--- config.mk ---
export PLATFORM = asap7
export DESIGN_NAME = rename_stage_flat
export DESIGN_NICKNAME = d
export VERILOG_FILES = /design/src/rtl/rename_stage_if.sv /design/src/rtl/rename_stage.sv /design/src/flat_wrapper.sv
export SDC_FILE = /design/constraint.sdc
export NUM_CORES = 1
export LEC_CHECK = 0
export ABC_AREA = 1
export BUFFER_PORTS_ARGS = -buffer_cell BUFx2_ASAP7_75t_R
export CAP_MARGIN = 10
export CORE_UTILIZATION = 45
export CORNER = TC
export CTS_CLUSTER_DIAMETER = 30
export DETAILED_ROUTE_END_ITERATION = 12
export MAX_ROUTING_LAYER = M5
export PLACE_DENSITY_LB_ADDON = 0.12
export RECOVER_POWER = 25
export SETUP_SLACK_MARGIN = 2.0
export SLEW_MARGIN = 20
export SYNTH_ARGS = -nofsm -noshare
export SYNTH_HDL_FRONTEND = slang
export SYNTH_SLANG_ARGS = --single-unit
--- constraint.sdc ---
# times in ps, capacitances in fF
create_clock -name clk -period 575 [get_ports clk]
set_input_delay 28.75 -clock clk [delete_from_list [all_inputs] [get_ports clk]]
set_output_delay 28.75 -clock clk [all_outputs]
set_load 0.5 [all_outputs]
--- src/rtl/rename_stage_if.sv ---
// rtl/rename_stage_if.sv - renamed-bundle output bus from rename to dispatch/ROB.
interface rename_stage_if #(
  parameter int PHY_WIDTH = 6
);
  logic                 out_valid_0;
  logic                 out_valid_1;
  logic                 out_rd_we_0;
  logic                 out_rd_we_1;
  logic [PHY_WIDTH-1:0] out_rs1_phy_0;
  logic [PHY_WIDTH-1:0] out_rs1_phy_1;
  logic [PHY_WIDTH-1:0] out_rs2_phy_0;
  logic [PHY_WIDTH-1:0] out_rs2_phy_1;
  logic [PHY_WIDTH-1:0] out_rd_phy_new_0;
  logic [PHY_WIDTH-1:0] out_rd_phy_new_1;
  logic [PHY_WIDTH-1:0] out_rd_phy_old_0;
  logic [PHY_WIDTH-1:0] out_rd_phy_old_1;
  logic                 out_ready;

  modport master (
    output out_valid_0, out_valid_1, out_rd_we_0, out_rd_we_1,
    output out_rs1_phy_0, out_rs1_phy_1, out_rs2_phy_0, out_rs2_phy_1,
    output out_rd_phy_new_0, out_rd_phy_new_1, out_rd_phy_old_0, out_rd_phy_old_1,
    input  out_ready
  );

  modport slave (
    input  out_valid_0, out_valid_1, out_rd_we_0, out_rd_we_1,
    input  out_rs1_phy_0, out_rs1_phy_1, out_rs2_phy_0, out_rs2_phy_1,
    input  out_rd_phy_new_0, out_rd_phy_new_1, out_rd_phy_old_0, out_rd_phy_old_1,
    output out_ready
  );
endinterface

--- src/rtl/rename_stage.sv ---
// rtl/rename_stage.sv - two-wide register rename with speculative/committed map tables.
module rename_stage #(
  parameter int ARCH_REGS  = 32,
  parameter int PHY_REGS   = 64,
  parameter int ARCH_WIDTH = 5,
  parameter int PHY_WIDTH  = 6,
  parameter int CNT_WIDTH  = 6
) (
  input  logic                  clk,
  input  logic                  rst,
  input  logic                  flush,
  input  logic                  in_valid_0,
  input  logic                  in_valid_1,
  input  logic                  in_rd_we_0,
  input  logic                  in_rd_we_1,
  input  logic [ARCH_WIDTH-1:0] in_rd_arch_0,
  input  logic [ARCH_WIDTH-1:0] in_rd_arch_1,
  input  logic [ARCH_WIDTH-1:0] in_rs1_arch_0,
  input  logic [ARCH_WIDTH-1:0] in_rs1_arch_1,
  input  logic [ARCH_WIDTH-1:0] in_rs2_arch_0,
  input  logic [ARCH_WIDTH-1:0] in_rs2_arch_1,
  output logic                  in_ready,
  input  logic [CNT_WIDTH-1:0]  free_count,
  output logic                  alloc_req_0,
  output logic                  alloc_req_1,
  input  logic [PHY_WIDTH-1:0]  alloc_phy_0,
  input  logic [PHY_WIDTH-1:0]  alloc_phy_1,
  input  logic                  retire_valid,
  input  logic [ARCH_WIDTH-1:0] retire_rd_arch,
  input  logic [PHY_WIDTH-1:0]  retire_rd_phy,
  rename_stage_if.master        dn
);

  if (PHY_REGS < ARCH_REGS) begin : g_bad_cfg
    $error("rename_stage: PHY_REGS must cover the identity mapping of ARCH_REGS");
  end

  logic [PHY_WIDTH-1:0] srat [ARCH_REGS];
  logic [PHY_WIDTH-1:0] crat [ARCH_REGS];

  logic                 need_0, need_1, fire, out_busy;
  logic [1:0]           needed;
  logic [PHY_WIDTH-1:0] rs1_0, rs2_0, rs1_1, rs2_1, old_0, old_1, new_0, new_1;

  always_comb begin
    need_0   = in_valid_0 & in_rd_we_0 & (in_rd_arch_0 != '0);
    need_1   = in_valid_1 & in_rd_we_1 & (in_rd_arch_1 != '0);
    needed   = {1'b0, need_0} + {1'b0, need_1};
    out_busy = (dn.out_valid_0 | dn.out_valid_1) & ~dn.out_ready;
    in_ready = ~flush & ~rst & ~out_busy & (free_count >= CNT_WIDTH'(needed));
    fire     = in_ready & (in_valid_0 | in_valid_1);
    alloc_req_0 = fire & need_0;
    alloc_req_1 = fire & need_1;

    rs1_0 = (in_rs1_arch_0 == '0) ? '0 : srat[in_rs1_arch_0];
    rs2_0 = (in_rs2_arch_0 == '0) ? '0 : srat[in_rs2_arch_0];
    rs1_1 = (in_rs1_arch_1 == '0) ? '0 : srat[in_rs1_arch_1];
    rs2_1 = (in_rs2_arch_1 == '0) ? '0 : srat[in_rs2_arch_1];
    // Slot 1 must see slot 0's fresh destination, not the stale map entry.
    if (need_0 && in_rs1_arch_1 == in_rd_arch_0) rs1_1 = alloc_phy_0;
    if (need_0 && in_rs2_arch_1 == in_rd_arch_0) rs2_1 = alloc_phy_0;

    new_0 = need_0 ? alloc_phy_0 : '0;
    new_1 = need_1 ? alloc_phy_1 : '0;
    old_0 = need_0 ? srat[in_rd_arch_0] : '0;
    old_1 = '0;
    if (need_1)
      old_1 = (need_0 && in_rd_arch_0 == in_rd_arch_1) ? alloc_phy_0 : srat[in_rd_arch_1];
  end

  always_ff @(posedge clk) begin
    if (rst) begin
      for (int i = 0; i < ARCH_REGS; i++) crat[i] <= PHY_WIDTH'(i);
    end else if (retire_valid && retire_rd_arch != '0) begin
      crat[retire_rd_arch] <= retire_rd_phy;
    end
  end

  always_ff @(posedge clk) begin
    if (rst) begin
      for (int i = 0; i < ARCH_REGS; i++) srat[i] <= PHY_WIDTH'(i);
    end else if (flush) begin
      // Recover to committed state, folding in a retire landing this same cycle.
      for (int i = 1; i < ARCH_REGS; i++)
        srat[i] <= (retire_valid && retire_rd_arch == ARCH_WIDTH'(i)) ? retire_rd_phy : crat[i];
      srat[0] <= '0;
    end else if (fire) begin
      if (need_0) srat[in_rd_arch_0] <= alloc_phy_0;
      if (need_1) srat[in_rd_arch_1] <= alloc_phy_1;
    end
  end

  always_ff @(posedge clk) begin
    if (rst) begin
      dn.out_valid_0      <= 1'b0;
      dn.out_valid_1      <= 1'b0;
      dn.out_rd_we_0      <= 1'b0;
      dn.out_rd_we_1      <= 1'b0;
      dn.out_rs1_phy_0    <= '0;
      dn.out_rs1_phy_1    <= '0;
      dn.out_rs2_phy_0    <= '0;
      dn.out_rs2_phy_1    <= '0;
      dn.out_rd_phy_new_0 <= '0;
      dn.out_rd_phy_new_1 <= '0;
      dn.out_rd_phy_old_0 <= '0;
      dn.out_rd_phy_old_1 <= '0;
    end else if (flush) begin
      dn.out_valid_0 <= 1'b0;
      dn.out_valid_1 <= 1'b0;
    end else if (fire) begin
      dn.out_valid_0      <= in_valid_0;
      dn.out_valid_1      <= in_valid_1;
      dn.out_rd_we_0      <= need_0;
      dn.out_rd_we_1      <= need_1;
      dn.out_rs1_phy_0    <= rs1_0;
      dn.out_rs1_phy_1    <= rs1_1;
      dn.out_rs2_phy_0    <= rs2_0;
      dn.out_rs2_phy_1    <= rs2_1;
      dn.out_rd_phy_new_0 <= new_0;
      dn.out_rd_phy_new_1 <= new_1;
      dn.out_rd_phy_old_0 <= old_0;
      dn.out_rd_phy_old_1 <= old_1;
    end else if (dn.out_ready) begin
      dn.out_valid_0 <= 1'b0;
      dn.out_valid_1 <= 1'b0;
    end
  end

endmodule

--- src/flat_wrapper.sv ---
// flat-port wrapper written by rule: the top's interface ports become plain ports
module rename_stage_flat 
#(
  parameter int ARCH_REGS  = 32,
  parameter int PHY_REGS   = 64,
  parameter int ARCH_WIDTH = 5,
  parameter int PHY_WIDTH  = 6,
  parameter int CNT_WIDTH  = 6
)
  (clk, rst, flush, in_valid_0, in_valid_1, in_rd_we_0, in_rd_we_1, in_rd_arch_0, in_rd_arch_1, in_rs1_arch_0, in_rs1_arch_1, in_rs2_arch_0, in_rs2_arch_1, in_ready, free_count, alloc_req_0, alloc_req_1, alloc_phy_0, alloc_phy_1, retire_valid, retire_rd_arch, retire_rd_phy, dn_out_valid_0, dn_out_valid_1, dn_out_rd_we_0, dn_out_rd_we_1, dn_out_rs1_phy_0, dn_out_rs1_phy_1, dn_out_rs2_phy_0, dn_out_rs2_phy_1, dn_out_rd_phy_new_0, dn_out_rd_phy_new_1, dn_out_rd_phy_old_0, dn_out_rd_phy_old_1, dn_out_ready);
  rename_stage_if #(.PHY_WIDTH(PHY_WIDTH)) dn_i ();
  input  logic clk;
  input  logic rst;
  input  logic flush;
  input  logic in_valid_0;
  input  logic in_valid_1;
  input  logic in_rd_we_0;
  input  logic in_rd_we_1;
  input  logic [ARCH_WIDTH-1:0] in_rd_arch_0;
  input  logic [ARCH_WIDTH-1:0] in_rd_arch_1;
  input  logic [ARCH_WIDTH-1:0] in_rs1_arch_0;
  input  logic [ARCH_WIDTH-1:0] in_rs1_arch_1;
  input  logic [ARCH_WIDTH-1:0] in_rs2_arch_0;
  input  logic [ARCH_WIDTH-1:0] in_rs2_arch_1;
  output logic in_ready;
  input  logic [CNT_WIDTH-1:0] free_count;
  output logic alloc_req_0;
  output logic alloc_req_1;
  input  logic [PHY_WIDTH-1:0] alloc_phy_0;
  input  logic [PHY_WIDTH-1:0] alloc_phy_1;
  input  logic retire_valid;
  input  logic [ARCH_WIDTH-1:0] retire_rd_arch;
  input  logic [PHY_WIDTH-1:0] retire_rd_phy;
  output wire logic [$bits(dn_i.out_valid_0)-1:0] dn_out_valid_0;
  output wire logic [$bits(dn_i.out_valid_1)-1:0] dn_out_valid_1;
  output wire logic [$bits(dn_i.out_rd_we_0)-1:0] dn_out_rd_we_0;
  output wire logic [$bits(dn_i.out_rd_we_1)-1:0] dn_out_rd_we_1;
  output wire logic [$bits(dn_i.out_rs1_phy_0)-1:0] dn_out_rs1_phy_0;
  output wire logic [$bits(dn_i.out_rs1_phy_1)-1:0] dn_out_rs1_phy_1;
  output wire logic [$bits(dn_i.out_rs2_phy_0)-1:0] dn_out_rs2_phy_0;
  output wire logic [$bits(dn_i.out_rs2_phy_1)-1:0] dn_out_rs2_phy_1;
  output wire logic [$bits(dn_i.out_rd_phy_new_0)-1:0] dn_out_rd_phy_new_0;
  output wire logic [$bits(dn_i.out_rd_phy_new_1)-1:0] dn_out_rd_phy_new_1;
  output wire logic [$bits(dn_i.out_rd_phy_old_0)-1:0] dn_out_rd_phy_old_0;
  output wire logic [$bits(dn_i.out_rd_phy_old_1)-1:0] dn_out_rd_phy_old_1;
  input wire logic [$bits(dn_i.out_ready)-1:0] dn_out_ready;
  assign dn_out_valid_0 = dn_i.out_valid_0;
  assign dn_out_valid_1 = dn_i.out_valid_1;
  assign dn_out_rd_we_0 = dn_i.out_rd_we_0;
  assign dn_out_rd_we_1 = dn_i.out_rd_we_1;
  assign dn_out_rs1_phy_0 = dn_i.out_rs1_phy_0;
  assign dn_out_rs1_phy_1 = dn_i.out_rs1_phy_1;
  assign dn_out_rs2_phy_0 = dn_i.out_rs2_phy_0;
  assign dn_out_rs2_phy_1 = dn_i.out_rs2_phy_1;
  assign dn_out_rd_phy_new_0 = dn_i.out_rd_phy_new_0;
  assign dn_out_rd_phy_new_1 = dn_i.out_rd_phy_new_1;
  assign dn_out_rd_phy_old_0 = dn_i.out_rd_phy_old_0;
  assign dn_out_rd_phy_old_1 = dn_i.out_rd_phy_old_1;
  assign dn_i.out_ready = dn_out_ready;
  rename_stage #(.ARCH_REGS(ARCH_REGS), .PHY_REGS(PHY_REGS), .ARCH_WIDTH(ARCH_WIDTH), .PHY_WIDTH(PHY_WIDTH), .CNT_WIDTH(CNT_WIDTH)) u_core (.clk(clk), .rst(rst), .flush(flush), .in_valid_0(in_valid_0), .in_valid_1(in_valid_1), .in_rd_we_0(in_rd_we_0), .in_rd_we_1(in_rd_we_1), .in_rd_arch_0(in_rd_arch_0), .in_rd_arch_1(in_rd_arch_1), .in_rs1_arch_0(in_rs1_arch_0), .in_rs1_arch_1(in_rs1_arch_1), .in_rs2_arch_0(in_rs2_arch_0), .in_rs2_arch_1(in_rs2_arch_1), .in_ready(in_ready), .free_count(free_count), .alloc_req_0(alloc_req_0), .alloc_req_1(alloc_req_1), .alloc_phy_0(alloc_phy_0), .alloc_phy_1(alloc_phy_1), .retire_valid(retire_valid), .retire_rd_arch(retire_rd_arch), .retire_rd_phy(retire_rd_phy), .dn(dn_i));
endmodule
Word level (Yosys, flattened, before mapping)
Memories as Yosys holds them, arrays and structs flattened.
Index checks and enable logic that the tools add are counted.

storage, ports and cells
  flip-flop bits (word level) = 52
  memories kept = 2
  bits of input ports = 68
  bits in writable memories = 384

memories
  memory       words  width  rd ports  clocked after Yosys merged registers in  write ports  line                RTL
  u_core.crat  32     6      31        0                                        32           rename_stage.sv:39  logic [PHY_WIDTH-1:0] crat [ARCH_REGS];
  u_core.srat  32     6      6         0                                        32           rename_stage.sv:38  logic [PHY_WIDTH-1:0] srat [ARCH_REGS];

cells by class
  reduce and logical (&&, ||, !) cells = 48
  bitwise operators = 49
  equality and inequality tests = 34
  add/sub/neg operators = 1
  magnitude comparators = 1
  mux-type cells = 104

operator list
  cell                                           count
  two-way mux 6 bit                              77
  == test 5 bit, second input constant           16
  == test 5 x 4 -> 1 bit, second input constant  8
  logical AND 1 bit                              35
  OR 1 bit                                       34
  two-way mux 1 bit                              24
  == test 5 x 3 -> 1 bit, second input constant  4
  zero test 5 bit                                4
  OR reduction 6 bit                             3
  == test 5 bit                                  3
  two-way mux 5 bit                              3
  nonzero test 5 bit                             3
  bitwise AND 1 bit                              11
  == test 5 x 2 -> 1 bit, second input constant  2
  greater-or-equal comparator 6 x 2 -> 1 bit     1
  == test 5 x 1 -> 1 bit, second input constant  1
  inverter 1 bit                                 4
  adder 1 x 1 -> 2 bit                           1
  AND reduction 2 bit                            1
  nonzero test 2 bit                             1
  OR reduction 2 bit                             1

Depth between registers and ports, before layout
  depth after elaboration = 12
  depth in mapped cells = 13
  gate-level depth less buffers = 12

Worst setup path before layout
Ideal clock, no wire load.

  path type = input -> register
  from = input port in_rd_arch_0[4]
  to = memory u_core.srat[12][3]
  path slack = 190.8 ps
  buffers on the path = 3
  arrival time = 363.0 ps
  cell stages on the path = 12
  data required time = 553.8 ps
  path through = BUFx3 > NOR2x1 > NAND2x1 > OAI21x1 > AOI21x1 > AOI21x1 > NAND3x2 > BUFx12f > BUFx12f > NOR3x1 > NOR2x1 > OAI21x1

RTL lines
  item         line                RTL
  from (decl)  flat_wrapper.sv:19  input logic [ARCH_WIDTH-1:0] in_rd_arch_0;
  to (decl)    rename_stage.sv:38

==> flow_metrics.env <==
export IMPL_yosys_top_cells_count="AO21x1 (695), INVx1 (521), OAI21x1 (431)"
export IMPL_power_density_nw_per_um2=3900
export IMPL_cts_made_buffers=28
export IMPL_run_status="finished with violations"
export IMPL_postRouteAntennaNets=0
export IMPL_power_static_leakage_nw=505
export IMPL_row_count=130
export IMPL_reg2regPathDepth=11
export IMPL_timing_critical_path_to_type="register"
export IMPL_clk_root_buf="BUFx8"
export IMPL_worst_ep_arrival_time_ps=536
export IMPL_timing_worst_setup_path_type="register to register"
export IMPL_crit_path_max_fanout=20
export IMPL_globalRoute_totalOverflow=0
export IMPL_synth_sequential_area_ratio=0.219
export IMPL_vdd_ir_drop_max_mv=2.80
export IMPL_ctsLongestPathBuffers=3
export IMPL_min_period_over_period=0.774
export IMPL_finalWeightedCongestion=0.815
export IMPL_fillers=6812
export IMPL_post_cts_setup_buffer_count=0
export IMPL_clock_skew_ps=12.6
export IMPL_fmax_mhz=2250
export IMPL_yosysTopAreaCell="DFFHQNx1"
export IMPL_ctsHtreeMaxLevel=1
export IMPL_clkTransAtPathRegs_ps=18
export IMPL_yosys_warnings=1
export IMPL_ctsResizeCount=0
export IMPL_chipHeight_um=37.4
export IMPL_vias=49300
export IMPL_critPathMaxStageDelay_ps=88
export IMPL_shortest_period_the_worst_path_allows_ps=445
export IMPL_synthMostInstantiatedCell="AO21x1"
export IMPL_die_area_um2=1400
export IMPL_nNetsFinal=4864
export IMPL_via_count_of_the_first_global_routing_pass=39300
export IMPL_clock_sinks=424
export IMPL_mappedNetlistArea_um2=565
export IMPL_report_final_slew_viol_count=9
export IMPL_io_pins=123
export IMPL_totalNegativeSetupSlack_ps=0
export IMPL_core_area_um2=1240
export IMPL_slew_at_the_pin_closest_to_its_max_slew_limit_ps=322
export IMPL_slew_headroom=-0.00500
export IMPL_synth_top_area_share=0.219
export IMPL_hold_path_depth=6
export IMPL_hold_class="primary input to register"
export IMPL_grt_setup_unrepaired="false"
export IMPL_critPathLaunchType="register"
export IMPL_ratio_of_cells_with_drive_above_1_in_the_final_layout=0.181
export IMPL_clkLatencyLatePin_ps=108
export IMPL_synth_main_ff_cell="DFFHQNx1"
export IMPL_netlist_instances=4872
export IMPL_final_instance_count_excl_fill=5142
export IMPL_critical_path_slowest_cell="NOR2x2"
export IMPL_critical_path_cell_by_cell="INVx1 > OA21x2 > NOR2x1 > INVx1 > AOI21x1 > NAND3x2 > BUFx10 > NOR2x2 > AND3x1 > NOR2x1 > NAND2x1"
export IMPL_tritoncts_clock_tree="built"
export IMPL_post_synth_main_area_contributors="DFFHQNx1 (22%), AO21x1 (11%), OAI21x1 (8.9%), NAND3x1 (8.3%), AOI21x1 (6.4%)"
export IMPL_postSynthAreaPerCell_um2=0.116
export IMPL_maxCapViolations=0
export IMPL_first_pass_iters=6
export IMPL_port_buffer_count=122
export IMPL_postSynthRegisterBits=424
export IMPL_insertedDiodeCount=0
export IMPL_initial_utilization=0.455
export IMPL_first_iter_violations=1188
export IMPL_syn_to_final_growth_pct=3.00
export IMPL_detail_route_wirelength_um=22000
export IMPL_final_setup_viol_count=0
export IMPL_syn_num_nets=4940
export IMPL_async_reset_ff_frac=0
export IMPL_final_hold_violation_count=0
export IMPL_grt_util_all_layers=0.235
export IMPL_wire_per_inst_um=4.27
export IMPL_post_dp_hpwl_um=16400
export IMPL_worst_endpoint_required_ps=666
export IMPL_floorplan_die_width_um=37.4
export IMPL_grt_first_pass_wirelength_um=29600
export IMPL_grt_max_degree=85
export IMPL_violations="slew limit"
export IMPL_dpl_cell_count=5029
export IMPL_routed_via_density=9.59
export IMPL_drcViolationCount=0
export IMPL_post_synth_num_cell_types=39
[registers in the layout (all words and copies together), names as in the netlist, 6 cells and up]
name and flops:
u_core.crat 186, u_core.srat 186, u_core.dn.out_rd_phy_new_0 6, u_core.dn.out_rd_phy_new_1 6, u_core.dn.out_rd_phy_old_0 6, u_core.dn.out_rd_phy_old_1 6, u_core.dn.out_rs1_phy_0 6, u_core.dn.out_rs1_phy_1 6
u_core.dn.out_rs2_phy_0 6, u_core.dn.out_rs2_phy_1 6
[worst paths after layout]
path / slack, ps / from / end
worst max-delay path: 130 / u_core.dn.out_valid_1 / u_core.srat[15][4]
worst min-delay path: 7 / in_rs1_arch_0[4] / u_core.dn.out_rs1_phy_0[1]
worst max register to register: 130 / u_core.dn.out_valid_1 / u_core.srat[15][4]
worst min register to register: 50 / u_core.crat[1][5] / u_core.crat[1][5]
[report_power, final]
group | total [mW] | internal [mW] | switching [mW]
Combinational | 0.541 | 0.184 | 0.356
Clock | 0.813 | 0.445 | 0.368
Sequential | 0.914 | 0.895 | 0.0185
[critical path, delay by kind of cell, from the launching register on]
kind	cells	cell delay [ps]
AND/OR/NAND/NOR	6	203
buffers and inverters	3	65
flip-flops	1	50
AO/OA/AOI/OAI	2	80
[metal layers]
| layer | global-route usage | share of wire | routed length, um | up-vias |
|---|---|---|---|---|
| M3 | 0.348 | 0.46 | 10000 | 4323 |
| M6 | - | 0 | 0 | 0 |
| M4 | 0.0633 | 0.14 | 3120 | 384 |
| M1 | - | - | - | 16800 |
| M7 | - | 0 | 0 | - |
| M2 | 0.447 | 0.38 | 8360 | 27900 |
| M5 | 0.0219 | 0.021 | 459 | 0 |
[area by class of cell]
cell class | count | area [um2] | share of cell area
Timing Repair Buffer | 301 | 25.4 | 0.0436
Clock inverter | 9 | 1.69 | 0.00291
Multi-Input combinational cell | 3512 | 386 | 0.664
Clock buffer | 41 | 11.7 | 0.0201
Tap cell | 326 | 9.51 | 0.0163
Sequential cell | 424 | 124 | 0.213
Inverter | 529 | 23.4 | 0.0402
[timing repair]
item	4_1_cts	5_1_grt
endpoints found under the setup margin	0	0
endpoints found under the hold margin	183	1
hold buffers	60	1
[cell usage in the layout, fill, tap and decap left out, drive strengths merged, types with 8 or more instances in the layout]
| cell | instances |
|---|---|
| OA21 | 341 |
| XOR2 | 14 |
| AO21 | 695 |
| AO221 | 10 |
| OAI21 | 431 |
| AND3 | 76 |
| NAND3 | 305 |
| AOI22 | 90 |
| NOR2 | 296 |
| INV | 535 |
| NOR3 | 70 |
| OA211 | 17 |
| NAND2 | 404 |
| AOI221 | 22 |
| OAI22 | 9 |
| AND2 | 86 |
| AND4 | 23 |
| AOI211 | 16 |
| OR3 | 47 |
| DFFHQN | 424 |
| AO22 | 171 |
| BUF | 342 |
| AO32 | 60 |
| AOI21 | 311 |
| OR2 | 8 |
[cell families (layout without fill, tap and decap cells)]
family | Yosys count | count (layout) | synth area share
AOI/OAI and AO/OA | 2174 | 2174 | 0.419
xor gates and xnor gates | 15 | 15 | 0.00426
buffers and inverters | 936 | 880 | 0.0968
DFF | 424 | 424 | 0.219
and+or+nand+nor | 1323 | 1323 | 0.261
[per-stage QoR]
stage	total power, mW	hold slack, ps	setup slack (ps)	area, um2	util
after floorplan	1.36	37.8	191	565	-
after global placement	1.46	50.0	65.8	564	0.454
after detailed placement	1.46	50.2	61.7	564	0.454
after CTS	2.26	1.74	146	582	0.468
after global routing	2.30	3.01	112	582	0.469
final	2.27	7.33	130	582	0.469
No activity file was read; power rests on OpenSTA's default activity.
